File: src/rtl/pipe_pkg.sv
// rtl/pipe_pkg.sv - shared pipeline constants, widths and stage-action encoding
package pipe_pkg;

  localparam int          DATA_W      = 32;
  localparam int          TNEW_W      = 3;
  localparam int          EXC_W       = 5;
  localparam int          PERF_W      = 16;
  localparam int          EXC_NONE    = 0;
  localparam logic [31:0] NOP         = 32'h0000_0000;
  localparam logic [31:0] HANDLER_DEF = 32'h0000_4180;

  typedef enum logic [1:0] {
    ACT_ADV   = 2'd0,
    ACT_STALL = 2'd1,
    ACT_FLUSH = 2'd2,
    ACT_REQ   = 2'd3
  } act_e;

  // Resolves the concurrent control inputs into the single action taken this edge.
  function automatic act_e pick_act(input logic req, input logic flush, input logic stall);
    if (req)        return ACT_REQ;
    else if (flush) return ACT_FLUSH;
    else if (stall) return ACT_STALL;
    else            return ACT_ADV;
  endfunction

endpackage

File: src/rtl/pipe_stage_reg_if.sv
// rtl/pipe_stage_reg_if.sv - control, data-in and data-out bundle of one stage boundary
interface pipe_stage_reg_if #(
  parameter int DW    = 32,
  parameter int TW    = 3,
  parameter int EW    = 5,
  parameter int CNT_W = 16
);
  logic             stall;
  logic             flush;
  logic             req;
  logic             cnt_clr;
  logic [31:0]      instr_in;
  logic [31:0]      pc_in;
  logic             bd_in;
  logic [DW-1:0]    rs_in;
  logic [DW-1:0]    rt_in;
  logic [DW-1:0]    imm_in;
  logic [EW-1:0]    exc_in;
  logic [EW-1:0]    exc_local;
  logic [TW-1:0]    tnew_in;

  logic [31:0]      instr_out;
  logic [31:0]      pc_out;
  logic             bd_out;
  logic             valid_out;
  logic [DW-1:0]    rs_out;
  logic [DW-1:0]    rt_out;
  logic [DW-1:0]    imm_out;
  logic [EW-1:0]    exc_out;
  logic [TW-1:0]    tnew_out;
  logic [CNT_W-1:0] bubble_cnt;
  logic [CNT_W-1:0] stall_cnt;

  modport master (
    output stall, flush, req, cnt_clr, instr_in, pc_in, bd_in,
           rs_in, rt_in, imm_in, exc_in, exc_local, tnew_in,
    input  instr_out, pc_out, bd_out, valid_out, rs_out, rt_out, imm_out,
           exc_out, tnew_out, bubble_cnt, stall_cnt
  );

  modport slave (
    input  stall, flush, req, cnt_clr, instr_in, pc_in, bd_in,
           rs_in, rt_in, imm_in, exc_in, exc_local, tnew_in,
    output instr_out, pc_out, bd_out, valid_out, rs_out, rt_out, imm_out,
           exc_out, tnew_out, bubble_cnt, stall_cnt
  );
endinterface

File: src/rtl/pipe_perf_cnt.sv
// rtl/pipe_perf_cnt.sv - saturating event counter with synchronous clear
module pipe_perf_cnt #(
  parameter int CNT_W = 16
) (
  input  logic             clk,
  input  logic             reset,
  input  logic             i_en,
  input  logic             i_clr,
  output logic [CNT_W-1:0] o_cnt
);

  logic [CNT_W-1:0] r_cnt;

  // Clear beats increment; the counter parks at all-ones instead of wrapping.
  always_ff @(posedge clk or negedge reset) begin
    if (!reset)                      r_cnt <= '0;
    else if (i_clr)                  r_cnt <= '0;
    else if (i_en && (r_cnt != '1))  r_cnt <= r_cnt + CNT_W'(1);
  end

  assign o_cnt = r_cnt;

endmodule

File: src/rtl/pipe_stage_reg.sv
// rtl/pipe_stage_reg.sv - inter-stage pipeline register with stall/flush/redirect and perf counters
module pipe_stage_reg
  import pipe_pkg::*;
#(
  parameter int          DW       = DATA_W,
  parameter int          TW       = TNEW_W,
  parameter int          EW       = EXC_W,
  parameter int          CNT_W    = PERF_W,
  parameter int          TNEW_DEC = 1,
  parameter logic [31:0] HANDLER  = HANDLER_DEF
) (
  input  logic             clk,
  input  logic             reset,
  pipe_stage_reg_if.slave  bus
);

  act_e          w_act;
  logic [EW-1:0] w_exc_nxt;
  logic [TW-1:0] w_tnew_nxt;
  logic          w_bubble_en;
  logic          w_stall_en;

  logic [31:0]   r_instr;
  logic [31:0]   r_pc;
  logic          r_bd;
  logic          r_valid;
  logic [DW-1:0] r_rs;
  logic [DW-1:0] r_rt;
  logic [DW-1:0] r_imm;
  logic [EW-1:0] r_exc;
  logic [TW-1:0] r_tnew;

  assign w_act      = pick_act(bus.req, bus.flush, bus.stall);
  assign w_exc_nxt  = (bus.exc_in != EW'(EXC_NONE)) ? bus.exc_in : bus.exc_local;
  assign w_tnew_nxt = (TNEW_DEC == 0)      ? bus.tnew_in :
                      (bus.tnew_in == '0)  ? '0 : bus.tnew_in - TW'(1);

  always_ff @(posedge clk or negedge reset) begin
    if (!reset) begin
      r_instr <= NOP;
      r_pc    <= '0;
      r_bd    <= 1'b0;
      r_valid <= 1'b0;
      r_rs    <= '0;
      r_rt    <= '0;
      r_imm   <= '0;
      r_exc   <= EW'(EXC_NONE);
      r_tnew  <= '0;
    end else begin
      case (w_act)
        ACT_REQ, ACT_FLUSH: begin
          // A flushed slot keeps PC/BD so a later exception can still report the right EPC.
          r_instr <= NOP;
          r_pc    <= (w_act == ACT_REQ) ? HANDLER : bus.pc_in;
          r_bd    <= (w_act == ACT_REQ) ? 1'b0 : bus.bd_in;
          r_valid <= 1'b0;
          r_rs    <= '0;
          r_rt    <= '0;
          r_imm   <= '0;
          r_exc   <= EW'(EXC_NONE);
          r_tnew  <= '0;
        end
        ACT_ADV: begin
          r_instr <= bus.instr_in;
          r_pc    <= bus.pc_in;
          r_bd    <= bus.bd_in;
          r_valid <= 1'b1;
          r_rs    <= bus.rs_in;
          r_rt    <= bus.rt_in;
          r_imm   <= bus.imm_in;
          r_exc   <= w_exc_nxt;
          r_tnew  <= w_tnew_nxt;
        end
        default: ;
      endcase
    end
  end

  assign w_bubble_en = (w_act == ACT_FLUSH);
  assign w_stall_en  = (w_act == ACT_STALL);

  pipe_perf_cnt #(.CNT_W(CNT_W)) u_bubble_cnt (
    .clk   (clk),
    .reset (reset),
    .i_en  (w_bubble_en),
    .i_clr (bus.cnt_clr),
    .o_cnt (bus.bubble_cnt)
  );

  pipe_perf_cnt #(.CNT_W(CNT_W)) u_stall_cnt (
    .clk   (clk),
    .reset (reset),
    .i_en  (w_stall_en),
    .i_clr (bus.cnt_clr),
    .o_cnt (bus.stall_cnt)
  );

  assign bus.instr_out = r_instr;
  assign bus.pc_out    = r_pc;
  assign bus.bd_out    = r_bd;
  assign bus.valid_out = r_valid;
  assign bus.rs_out    = r_rs;
  assign bus.rt_out    = r_rt;
  assign bus.imm_out   = r_imm;
  assign bus.exc_out   = r_exc;
  assign bus.tnew_out  = r_tnew;

endmodule

File: src/flat_wrapper.sv
// flat-port wrapper written by rule: the top's interface ports become plain ports
module pipe_stage_reg_flat import pipe_pkg::*;
#(
  parameter int          DW       = DATA_W,
  parameter int          TW       = TNEW_W,
  parameter int          EW       = EXC_W,
  parameter int          CNT_W    = PERF_W,
  parameter int          TNEW_DEC = 1,
  parameter logic [31:0] HANDLER  = HANDLER_DEF
)
  (clk, reset, bus_stall, bus_flush, bus_req, bus_cnt_clr, bus_instr_in, bus_pc_in, bus_bd_in, bus_rs_in, bus_rt_in, bus_imm_in, bus_exc_in, bus_exc_local, bus_tnew_in, bus_instr_out, bus_pc_out, bus_bd_out, bus_valid_out, bus_rs_out, bus_rt_out, bus_imm_out, bus_exc_out, bus_tnew_out, bus_bubble_cnt, bus_stall_cnt);
  pipe_stage_reg_if #(.DW(DW), .TW(TW), .EW(EW), .CNT_W(CNT_W)) bus_i ();
  input  logic clk;
  input  logic reset;
  input wire logic [$bits(bus_i.stall)-1:0] bus_stall;
  input wire logic [$bits(bus_i.flush)-1:0] bus_flush;
  input wire logic [$bits(bus_i.req)-1:0] bus_req;
  input wire logic [$bits(bus_i.cnt_clr)-1:0] bus_cnt_clr;
  input wire logic [$bits(bus_i.instr_in)-1:0] bus_instr_in;
  input wire logic [$bits(bus_i.pc_in)-1:0] bus_pc_in;
  input wire logic [$bits(bus_i.bd_in)-1:0] bus_bd_in;
  input wire logic [$bits(bus_i.rs_in)-1:0] bus_rs_in;
  input wire logic [$bits(bus_i.rt_in)-1:0] bus_rt_in;
  input wire logic [$bits(bus_i.imm_in)-1:0] bus_imm_in;
  input wire logic [$bits(bus_i.exc_in)-1:0] bus_exc_in;
  input wire logic [$bits(bus_i.exc_local)-1:0] bus_exc_local;
  input wire logic [$bits(bus_i.tnew_in)-1:0] bus_tnew_in;
  output wire logic [$bits(bus_i.instr_out)-1:0] bus_instr_out;
  output wire logic [$bits(bus_i.pc_out)-1:0] bus_pc_out;
  output wire logic [$bits(bus_i.bd_out)-1:0] bus_bd_out;
  output wire logic [$bits(bus_i.valid_out)-1:0] bus_valid_out;
  output wire logic [$bits(bus_i.rs_out)-1:0] bus_rs_out;
  output wire logic [$bits(bus_i.rt_out)-1:0] bus_rt_out;
  output wire logic [$bits(bus_i.imm_out)-1:0] bus_imm_out;
  output wire logic [$bits(bus_i.exc_out)-1:0] bus_exc_out;
  output wire logic [$bits(bus_i.tnew_out)-1:0] bus_tnew_out;
  output wire logic [$bits(bus_i.bubble_cnt)-1:0] bus_bubble_cnt;
  output wire logic [$bits(bus_i.stall_cnt)-1:0] bus_stall_cnt;
  assign bus_i.stall = bus_stall;
  assign bus_i.flush = bus_flush;
  assign bus_i.req = bus_req;
  assign bus_i.cnt_clr = bus_cnt_clr;
  assign bus_i.instr_in = bus_instr_in;
  assign bus_i.pc_in = bus_pc_in;
  assign bus_i.bd_in = bus_bd_in;
  assign bus_i.rs_in = bus_rs_in;
  assign bus_i.rt_in = bus_rt_in;
  assign bus_i.imm_in = bus_imm_in;
  assign bus_i.exc_in = bus_exc_in;
  assign bus_i.exc_local = bus_exc_local;
  assign bus_i.tnew_in = bus_tnew_in;
  assign bus_instr_out = bus_i.instr_out;
  assign bus_pc_out = bus_i.pc_out;
  assign bus_bd_out = bus_i.bd_out;
  assign bus_valid_out = bus_i.valid_out;
  assign bus_rs_out = bus_i.rs_out;
  assign bus_rt_out = bus_i.rt_out;
  assign bus_imm_out = bus_i.imm_out;
  assign bus_exc_out = bus_i.exc_out;
  assign bus_tnew_out = bus_i.tnew_out;
  assign bus_bubble_cnt = bus_i.bubble_cnt;
  assign bus_stall_cnt = bus_i.stall_cnt;
  pipe_stage_reg #(.DW(DW), .TW(TW), .EW(EW), .CNT_W(CNT_W), .TNEW_DEC(TNEW_DEC), .HANDLER(HANDLER)) u_core (.clk(clk), .reset(reset), .bus(bus_i));
endmodule
File: config.mk
export PLATFORM = ihp-sg13g2
export DESIGN_NAME = pipe_stage_reg_flat
export DESIGN_NICKNAME = d
export VERILOG_FILES = /design/src/rtl/pipe_pkg.sv /design/src/rtl/pipe_stage_reg_if.sv /design/src/rtl/pipe_perf_cnt.sv /design/src/rtl/pipe_stage_reg.sv /design/src/flat_wrapper.sv
export SDC_FILE = /design/constraint.sdc
export NUM_CORES = 1
export LEC_CHECK = 0
export ABC_AREA = 1
export BUFFER_PORTS_ARGS = -buffer_cell sg13g2_buf_2
export CAP_MARGIN = 20
export CORE_MARGIN = 35
export CORE_UTILIZATION = 50
export CTS_CLUSTER_SIZE = 7
export DETAILED_ROUTE_END_ITERATION = 6
export MAX_ROUTING_LAYER = Metal4
export PLACE_DENSITY_LB_ADDON = 0.2
export SKIP_LAST_GASP = 1
export SYNTH_ARGS = -nofsm -noshare
export SYNTH_HDL_FRONTEND = slang
export SYNTH_SLANG_ARGS = --single-unit
File: constraint.sdc
create_clock -name clk -period 2.1 [get_ports clk]
set_clock_uncertainty 0.05 [all_clocks]
set_input_delay 0.63 -clock clk [delete_from_list [all_inputs] [get_ports clk]]
set_output_delay 0.63 -clock clk [all_outputs]
set_load 0.02 [all_outputs]
==> results.md, run 1 <==
- Crit-path slowest cell: nand4_1
- DRC errors left: 0
- Combinational power share: 0.062
- Static Leak: 737 nW
- Peak VDD IR: around 7 mV
- CP peak stage delay: 0.25 ns
- CTS root buffer: buf_8
- N_taps: 0
- Most common cell after layout, fill and taps aside: buf_2
- Net count after synthesis: 1,172
- Measured slew at the worst slew-check pin: 0.254 ns
- Max Fanout on Critical Path: 6
- Status: finished, final reports clean
- Cell Pwr Density: 447 mW/mm2
- Total track usage: 0.135
- Multi-input gate area: between 0.004 and 0.005 mm2
- Site Rows: 46
- First-pass GRT wire length: 67,000 um
- Sw frac: 0.165
- Sequential group share of total power: 0.557
- Final slew viol count: 0
- Die H: 249 um
- Largest net degree at the start of global routing: 9
- Initial Util: 0.515
- Final WS setup: 0.105 ns
- P_int: 8.13 mW
- Endpoints failing hold: 0
- DR vias: 8,236
- Setup WS pre-CTS: 0.0643 ns
- Reg area: 0.00990 mm2
- Routed wire per std cell: 32.1 um
- Max Fclk: 501 MHz
- Worst path bufs/invs: 1
- Mapped Avg Cell Area: 16.1 um2
- H-tree levels: 3
- RSZ-0062 raised after global routing: yes
- HP Class: flop to flop
- Congestion Overflow GR: 0
- Gate Count Post-Synth: 992
- Initial DRT Pass Iterations: 5
- Area Growth Syn to Fin: 36.2%
- R2R Setup Slk: about 0.11 ns
- Clk pwr share: 0.381
- Switching power: 1.60 mW
- Netlist Area Pre-Place: roughly 0.016 mm2
- CP Cell Sequence: nand2_2 > nor3_2 > nand4_1 > nor3_2 > nand4_1 > nor3_2 > nand3_1 > nand2_2 > nand2_2 > buf_1 > nand2_1 > nand2_1
- Final WL: 48,000 um
- Area after DPL: 0.0200 mm2
- Fin nets: 1,676
- Pins over their fanout limit: 0
- Layout cell share with drive strength beyond 1: 0.316
- Yosys reg bits: about 200
- CTS tree: built
- Critical Path AT: roughly 2.1 ns
- Critical setup path kind: flop to flop
- Post-synth top area share: 0.619
- CP Capture Type: flop
- Tcrit/Tclk final: 0.950
- Die Area: 0.0619 mm2
- CP Launch Type: flop
- Max Cap Viol: 0
- CTS buffer count: 38
- Setup violators final: 0
- Initial antenna violation count: 0
- Clk slew on worst S/H paths: 0.02 ns
- Most frequent cells in the layout: buf_2 (390), inv_1 (204), dfrbpq_1 (201), o21ai_1 (178), nand2_1 (177)
- Placer Congestion: 0.762
- Distinct cell type count after synthesis: 19
- Area contributors post-synth: dfrbpq_1 (62%), o21ai_1 (10%), nand2_1 (8.1%)
- ANT nets after route: 0
- CTS Hold Buffers Added: 0
- DPL Wire Length: 40,300 um
- Vias in the first global route: 8,297
- PortBufs: roughly 380
- Clock Tree Buf Depth: 3
- Total core area: 0.0310 mm2
- Slew Limit Headroom: 0.899
- Min cycle time layout: 1.99 ns
- Register area share after synthesis: 0.619
- Clock sink count: 202
- Post-synth top area cell: dfrbpq_1
- Final instance area: 0.0218 mm2
- Die W: 249 um
- CP top delay family: simple AND/OR/NAND/NOR gates
- Worst-Skew Late Latency: between 0.2 and 0.3 ns
- Ant diodes: 0
- Filler cell count: 1,465
- Data required time of the worst path: 2.21 ns
- Syn. warnings: 1
- 1st-iter DRT viols: 579
- Via/cell ratio: between 5 and 6
- I/O Pins: roughly 380
==> registers in the layout, summed over array words and instances, names as in the netlist, 3 cells and up <==
| name | cells |
|---|---|
| u_core.bus.imm_out | 32 |
| u_core.bus.tnew_out | 3 |
| u_core.u_bubble_cnt.o_cnt | 16 |
| u_core.bus.rs_out | 32 |
| u_core.u_stall_cnt.o_cnt | 16 |
| u_core.bus.exc_out | 5 |
| u_core.bus.pc_out | 32 |
| u_core.bus.rt_out | 32 |
| u_core.bus.instr_out | 32 |
==> worst min-delay path: cells and delay by family (launching register included) <==
kind | cells | cell delay, ns
buffers and inverters | 1 | 0.04
AO/OA/AOI/OAI | 1 | 0.05
flip-flops | 1 | 0.17
==> power by group through the flow <==
stage,Combinational [mW],Sequential (mW),Clock [mW]
floorplan,0.154,5.53,0
global placement,0.595,5.45,0
detailed placement,0.604,5.45,0
CTS,0.608,5.41,3.73
global route,0.661,5.42,3.87
finish,0.605,5.42,3.71
==> synth_stat cells <==
cell type and n:
inv_1 203, dfrbpq_1 202, nand2_1 178, o21ai_1 178, nand3_1 63, buf_1 48
nor2_1 35, nor3_1 28, nand2_2 25, a21oi_1 6, nor2b_1 6, nor3_2 4
a21o_1 3, buf_4 3, nand4_1 3, nor2b_2 3, nor4_1 2, buf_8 1
nor2_2 1
==> cell type report <==
cell class | instances | area share
multi-input cells | 535 | 0.210
clock buffers | 41 | 0.0764
flip-flops and latches | 202 | 0.454
clock inverters | 1 | 0.000250
inverters | 203 | 0.0507
repair buffers | 516 | 0.208
==> kinds of logic (layout without fill, tap and decap cells) <==
group / count (synthesis) / after routing / share of synthesized area
AOI/OAI and AO/OA: 187 / 187 / 0.107
DFF: 202 / 202 / 0.619
buffers and inverters: 255 / 761 / 0.0951
and+or+nand+nor: 348 / 348 / 0.179
==> path summary, 6_finish.rpt <==
kind | startpoint | endpoint | cells past startpoint
max | u_core.u_stall_cnt.o_cnt[0]$_DFFE_PN0P_ | u_core.u_stall_cnt.o_cnt[1]$_DFFE_PN0P_ | 12
min | u_core.bus.imm_out[5]$_DFFE_PN0P_ | u_core.bus.imm_out[5]$_DFFE_PN0P_ | 2
max reg2reg | u_core.u_stall_cnt.o_cnt[0]$_DFFE_PN0P_ | u_core.u_stall_cnt.o_cnt[1]$_DFFE_PN0P_ | 12
min reg2reg | u_core.bus.imm_out[5]$_DFFE_PN0P_ | u_core.bus.imm_out[5]$_DFFE_PN0P_ | 2
max in group asynchronous | reset | u_core.bus.rs_out[28]$_DFFE_PN0P_ | 4
min in group asynchronous | reset | u_core.bus.instr_out[9]$_DFFE_PN0P_ | 2
==> stage by stage <==
step,setup TNS (ns),hold WS (ns),util,total power [mW],cells
2_1_floorplan,0,0.282,-,5.68,992
3_3_place_gp,0,0.235,0.643,6.04,1440
3_5_place_dp,0,0.238,0.643,6.06,1440
4_1_cts,0,0.246,0.697,9.75,1482
5_1_grt,-0.0802,0.256,0.702,9.96,1498
6_report,0,0.243,0.702,9.73,1498
==> metal layers <==
metal   vias to the layer above  global-route usage  routed length, um
Metal3                      183               0.148              20300
Metal1                     4276                   -                  -
Metal5                        -                   -                  0
Metal4                        0             0.00456               1510
Metal2                     3777               0.249              26200
==> what timing repair did <==
item	4_1_cts	5_1_grt
setup buffers	0	16
gates resized for setup	0	8
endpoints found under the setup margin	0	24
Power figures use the tool's default switching activity.
==> run 2, diff against run 1 <==
--- a/config.mk
+++ b/config.mk
@@ -8,12 +8,13 @@
 export ABC_AREA = 1
 export BUFFER_PORTS_ARGS = -buffer_cell sg13g2_buf_2
 export CAP_MARGIN = 20
-export CORE_MARGIN = 35
+export CORE_MARGIN = 25
 export CORE_UTILIZATION = 50
 export CTS_CLUSTER_SIZE = 7
 export DETAILED_ROUTE_END_ITERATION = 6
 export MAX_ROUTING_LAYER = Metal4
 export PLACE_DENSITY_LB_ADDON = 0.2
+export RECOVER_POWER = 100
 export SKIP_LAST_GASP = 1
 export SYNTH_ARGS = -nofsm -noshare
 export SYNTH_HDL_FRONTEND = slang
==> constraint.sdc (replaced) <==
create_clock -name clk -period 2.1 [get_ports clk]
set_clock_uncertainty 0.05 [all_clocks]
set_input_delay 0.21 -clock clk [delete_from_list [all_inputs] [get_ports clk]]
set_output_delay 0.21 -clock clk [all_outputs]
set_load 0.02 [all_outputs]
==> run 2 against run 1 <==
Against the previous run: final area fell by 2.1%; combinational power shrank 6.1%; sequential power barely moved; wire length fell by 8.9%; non-clock buffer count shrank 3; sequential share of layout area grew 1.0 points; setup slack improved by 0.049 ns; total power fell by 0.46%.
==> results.md, run 2 (synthesis results as in run 1) <==
- Static Leak: around 700 nW
- Placer Congestion: 0.796
- N_taps: 0
- Setup TNS: 0 ns
- Worst-Skew Late Latency: 0.29 ns
- Max Fanout on Critical Path: 8
- Critical Path AT: 2.07 ns
- H-tree levels: 3
- Final instance area: between 0.02 and 0.025 mm2
- Die Area: 0.0524 mm2
- I/O Pins: 382
- Min cycle time layout: between 1.5 and 2 ns
- Tcrit/Tclk final: 0.927
- First-pass GRT wire length: 62,500 um
- Site Rows: 46
- Final WL: 43,800 um
- Endpoints failing hold: 0
- Total track usage: 0.149
- 1st-iter DRT viols: 426
- Largest net degree at the start of global routing: 9
- Most frequent cells in the layout: buf_1 (332), inv_1 (204), dfrbpq_1 (200), buf_2 (180), o21ai_1 (178)
- DPL Wire Length: 35,900 um
- Area after DPL: 0.0199 mm2
- Cell Pwr Density: 454 mW/mm2
- Initial antenna violation count: 0
- CTS Hold Buffers Added: 0
- Hold WS: 0.0374 ns
- Congestion Overflow GR: 0
- Ant diodes: 0
- Total Power: 9.68 mW
- Area Growth Syn to Fin: 33.3%
- Vias in the first global route: 8,273
- Initial Util: 0.516
- Slew Limit Headroom: 0.888
- Setup violators final: 0
- Layout cell share with drive strength beyond 1: 0.173
- PortBufs: roughly 380
- DRC errors left: 0
- Die W: 229 um
- Peak VDD IR: between 20 and 30 mV
- Clock Tree Buf Depth: 3
- Max Cap Viol: 0
- Via/cell ratio: 5.50
- Status: finished, final reports clean
- Total core area: 0.0310 mm2
- Most common cell after layout, fill and taps aside: buf_1
- CTS tree: built
- Final slew viol count: 0
- CP Launch Type: flop
- Measured slew at the worst slew-check pin: roughly 0.28 ns
- Data required time of the worst path: approximately 2.2 ns
- CTS root buffer: buf_8
- HP Class: primary input to flop
- Clk slew on worst S/H paths: 0.02 ns
- Initial DRT Pass Iterations: 4
- Fin nets: 1,673
- Pins over their fanout limit: 0
- Critical setup path kind: flop to flop
- Max Fclk: just over 500 MHz
- Clock sink count: 202
- Routed wire per std cell: 29.3 um
- ANT nets after route: 0
- Filler cell count: approximately 1,600
- CTS buffer count: 38
- Die H: 229 um
- CP Capture Type: flop
- DR vias: 8,225
-- run 2: timing repair --
item                       in CTS  in global routing
gates resized for setup         0                  6
setup buffers                   0                 16
setup endpoints to repair       0                 23
-- run 2: path summary, 6_finish.rpt --
check                                                         start                                       end  slack (ns)  cells after the start
min reg2reg                        u_core.bus.pc_out[2]$_DFFE_PN0P_          u_core.bus.pc_out[2]$_DFFE_PN0P_        0.24                      2
min                                                   bus_rs_in[29]         u_core.bus.rs_out[29]$_DFFE_PN0P_        0.04                      3
max reg2reg                u_core.u_bubble_cnt.o_cnt[0]$_DFFE_PN0P_  u_core.u_bubble_cnt.o_cnt[1]$_DFFE_PN0P_        0.15                     16
max in group asynchronous                                     reset         u_core.bus.rs_out[22]$_DFFE_PN0P_        1.06                      4
min in group asynchronous                                     reset  u_core.u_bubble_cnt.o_cnt[6]$_DFFE_PN0P_        0.35                      2
max                        u_core.u_bubble_cnt.o_cnt[0]$_DFFE_PN0P_  u_core.u_bubble_cnt.o_cnt[1]$_DFFE_PN0P_        0.15                     16
-- run 2: power breakdown --
group | switching, mW | internal, mW
sequential | 0.0443 | 5.37
combinational | 0.363 | 0.204
clock | 1.18 | 2.52
total | 1.59 | 8.10
-- run 2: layer usage --
layer | wire, um | part of all wire | up-vias | track usage
Metal1 | - | - | 4260 | -
Metal5 | 0 | 0 | - | -
Metal4 | 1670 | 0.038 | 0 | 0.00573
Metal2 | 23100 | 0.53 | 3786 | 0.273
Metal3 | 19000 | 0.43 | 179 | 0.163
-- run 2: stage by stage --
step	instances	setup WS (ns)	util
global placement	1437	0.178	0.642
CTS	1479	0.0544	0.696
finish	1495	0.154	0.688
global route	1495	-0.0178	0.688
detailed placement	1437	0.0602	0.642
floorplan	992	0.372	-
-- run 2: worst max-delay path, cell delays in order, from the launching register on --
cell and delay (ns):
dfrbpq_2 0.21, nand2_1 0.09, nor2_2 0.11, nand2_2 0.08
nor2b_2 0.07, nand2_1 0.09, nor2b_2 0.08, nand2_1 0.09
nor2b_2 0.09, nand3_1 0.15, nor3_2 0.15, nand3_1 0.14
nand2_2 0.10, nand2_2 0.14, buf_8 0.12, nand2_1 0.04
nand2_1 0.04
-- run 2: area by class of cell --
cell class	count	area [um2]	share of cell area
Timing Repair Buffer	513	4070	0.191
Multi-Input combinational cell	535	4580	0.215
Sequential cell	202	9900	0.464
Clock inverter	1	5.44	0.000255
Inverter	203	1100	0.0518
Clock buffer	41	1660	0.0780
==> run 3, diff against run 2 <==
--- a/config.mk
+++ b/config.mk
@@ -12,6 +12,7 @@
 export CORE_UTILIZATION = 50
 export CTS_CLUSTER_SIZE = 7
 export DETAILED_ROUTE_END_ITERATION = 6
+export HOLD_SLACK_MARGIN = 0.06
 export MAX_ROUTING_LAYER = Metal4
 export PLACE_DENSITY_LB_ADDON = 0.2
 export RECOVER_POWER = 100
==> run 3 against run 2 <==
Against the previous run: wire length increased by 20%; setup slack lost 0.0027 ns; via count rose by 16%; maximum frequency is 0.14% lower; non-clock buffer count increased by 158; die area did not move; final area rose by 12%; register-to-register slack barely moved; sequential cell count unchanged; clock power increased by 1%; sequential share of layout area down 5.0 points.
==> results.md, run 3 (synthesis results as in run 1) <==
- Combinational power share: 0.079
- DPL Wire Length: approximately 36,000 um
- Critical setup path kind: flop to flop
- Max Cap Viol: 0
- Measured slew at the worst slew-check pin: ~0.30 ns
- Clock Tree Buf Depth: 3
- Reg area: between 0.009 and 0.01 mm2
- Fin nets: 1,831
- Status: finished, final reports clean
- Static Leak: between 600 and 700 nW
- WL Metal2: 27,200 um
- Hold WS: 0.0756 ns
- P_int: 8.25 mW
- DRC errors left: 0
- First-pass GRT wire length: 75,400 um
- Sequential group share of total power: 0.545
- Hold Path End: u_core.bus.imm_out[6]$_DFFE_PN0P_
- Final WL: about 52,000 um
- Total core area: 0.0310 mm2
- Final slew viol count: 0
- Die Area: 0.0524 mm2
- Congestion Overflow GR: 0
- Hold Crit Start: bus_imm_in[6]
- Max Fclk: 513 MHz
- R2r startpoint: u_core.u_bubble_cnt.o_cnt[0]$_DFFE_PN0P_
- Tcrit/Tclk final: 0.928
- Initial antenna violation count: 0
- Endpoints failing hold: 0
- Post-Place Cells: 1,437
- Clk pwr share: 0.376
- Max Fanout on Critical Path: 8
- DR WL Metal3: 20,900 um
- Setup TNS: 0 ns
- CP Capture Type: flop
- Clk slew on worst S/H paths: 0.02 ns
- HP Class: primary input to flop
- Initial Util: 0.516
- Layout Cells excl Fill: around 1,700
- Most frequent cells in the layout: buf_1 (332), inv_1 (204), dfrbpq_1 (200), buf_2 (180), o21ai_1 (178)
- R2R Setup Slk: 0.15 ns
- CTS root buffer: buf_8
- Vias in the first global route: 9,276
- Filler cell count: between 1,000 and 1,500
- DR vias: 9,554
- Sw frac: 0.170
- I/O Pins: 382
- Worst R2R End: u_core.u_bubble_cnt.o_cnt[1]$_DFFE_PN0P_
- PortBufs: 381
- CTS buffer count: 38
- Via/cell ratio: 5.78
- WHS Path Cells: 3
- Die W: between 200 and 250 um
- H-tree levels: 3
- Critical Path AT: between 2 and 2.5 ns
- CTS tree: built
- Slew Limit Headroom: 0.880
- Final WS setup: 0.151 ns
- Largest net degree at the start of global routing: 9
- Detail Route Metal4 WL: around 4300 um
- Cell Pwr Density: 416 mW/mm2
- Die H: 229 um
- Initial DRT Pass Iterations: 5
- Setup WS pre-CTS: 0.0602 ns
- Ant diodes: 0
- Area Growth Syn to Fin: 49.4%
- Most common cell after layout, fill and taps aside: buf_1
- Area after DPL: 0.0199 mm2
- FF-to-FF path depth: 16
- Peak VDD IR: 11.1 mV
- 1st-iter DRT viols: 812
- Switching power: ~1.7 mW
- Clock sink count: 202
- Data required time of the worst path: ~2.2 ns
- Placer Congestion: about 0.80
- Site Rows: 46
- Multi-input gate area: 0.00458 mm2
- Layout cell share with drive strength beyond 1: 0.156
- N_taps: 0
- ANT nets after route: 0
- Routed wire per std cell: 31.7 um
- Worst-Skew Late Latency: 0.29 ns
- Total track usage: 0.180
- Min cycle time layout: 1.95 ns
- Setup violators final: 0
- CP Launch Type: flop
- Pins over their fanout limit: 0
- Final instance area: 0.0239 mm2
run 3: changes by cell type in the layout (fill, tap and decap cells not counted), sizes merged:
cell / change
dlygate4sd3: +158
run 3: repair_timing:
item | CTS | global route
resized for setup | 0 | 6
endpoints found under the hold margin | 159 | 0
setup buffers | 0 | 16
hold buffers | 158 | 0
endpoints found under the setup margin | 0 | 23
run 3: worst max path at each step:
stage | startpoint | endpoint | cells past startpoint
global route | u_core.u_bubble_cnt.o_cnt[1]$_DFFE_PN0P_ | u_core.u_bubble_cnt.o_cnt[2]$_DFFE_PN0P_ | 16
global placement | u_core.u_bubble_cnt.o_cnt[0]$_DFFE_PN0P_ | u_core.u_bubble_cnt.o_cnt[0]$_DFFE_PN0P_ | 16
detailed placement | u_core.u_bubble_cnt.o_cnt[1]$_DFFE_PN0P_ | u_core.u_bubble_cnt.o_cnt[10]$_DFFE_PN0P_ | 16
finish | u_core.u_bubble_cnt.o_cnt[0]$_DFFE_PN0P_ | u_core.u_bubble_cnt.o_cnt[1]$_DFFE_PN0P_ | 16
floorplan | u_core.u_stall_cnt.o_cnt[0]$_DFFE_PN0P_ | u_core.u_stall_cnt.o_cnt[14]$_DFFE_PN0P_ | 12
CTS | u_core.u_bubble_cnt.o_cnt[1]$_DFFE_PN0P_ | u_core.u_bubble_cnt.o_cnt[2]$_DFFE_PN0P_ | 16
run 3: power groups by stage:
stage          sequential [mW]  combinational (mW)  clock (mW)
6_report                  5.42               0.783        3.74
5_1_grt                   5.43               0.843        3.89
4_1_cts                   5.41               0.781        3.72
3_5_place_dp              5.45               0.587           0
3_3_place_gp              5.45               0.580           0
2_1_floorplan             5.53               0.154           0
run 3: through the flow:
step	utilization	total power, mW
after floorplan	-	5.68
after global placement	0.642	6.03
after detailed placement	0.642	6.04
after CTS	0.780	9.92
after global routing	0.772	10.2
final	0.772	9.94
run 3: metal layers:
layer | GRT usage | part of all wire | vias to the layer above
Metal1 | - | - | 4576
Metal2 | 0.351 | 0.52 | 4485
Metal3 | 0.177 | 0.40 | 493
Metal4 | 0.0132 | 0.082 | 0
Metal5 | - | 0 | -
run 3: layout make-up:
| cell class | count | share of cell area |
|---|---|---|
| clock buffers | 41 | 0.0696 |
| clock inverters | 1 | 0.000228 |
| inverters | 203 | 0.0462 |
| multi-input cells | 535 | 0.192 |
| flip-flops and latches | 202 | 0.414 |
| repair buffers | 671 | 0.278 |
run 3: worst max-delay path: stages, from the launching register on:
cell and delay, ns:
dfrbpq_2 0.21, nand2_1 0.09, nor2_2 0.11, nand2_2 0.08, nor2b_2 0.07, nand2_1 0.09
nor2b_2 0.08, nand2_1 0.09, nor2b_2 0.09, nand3_1 0.15, nor3_2 0.15, nand3_1 0.14
nand2_2 0.10, nand2_2 0.14, buf_8 0.12, nand2_1 0.04, nand2_1 0.04
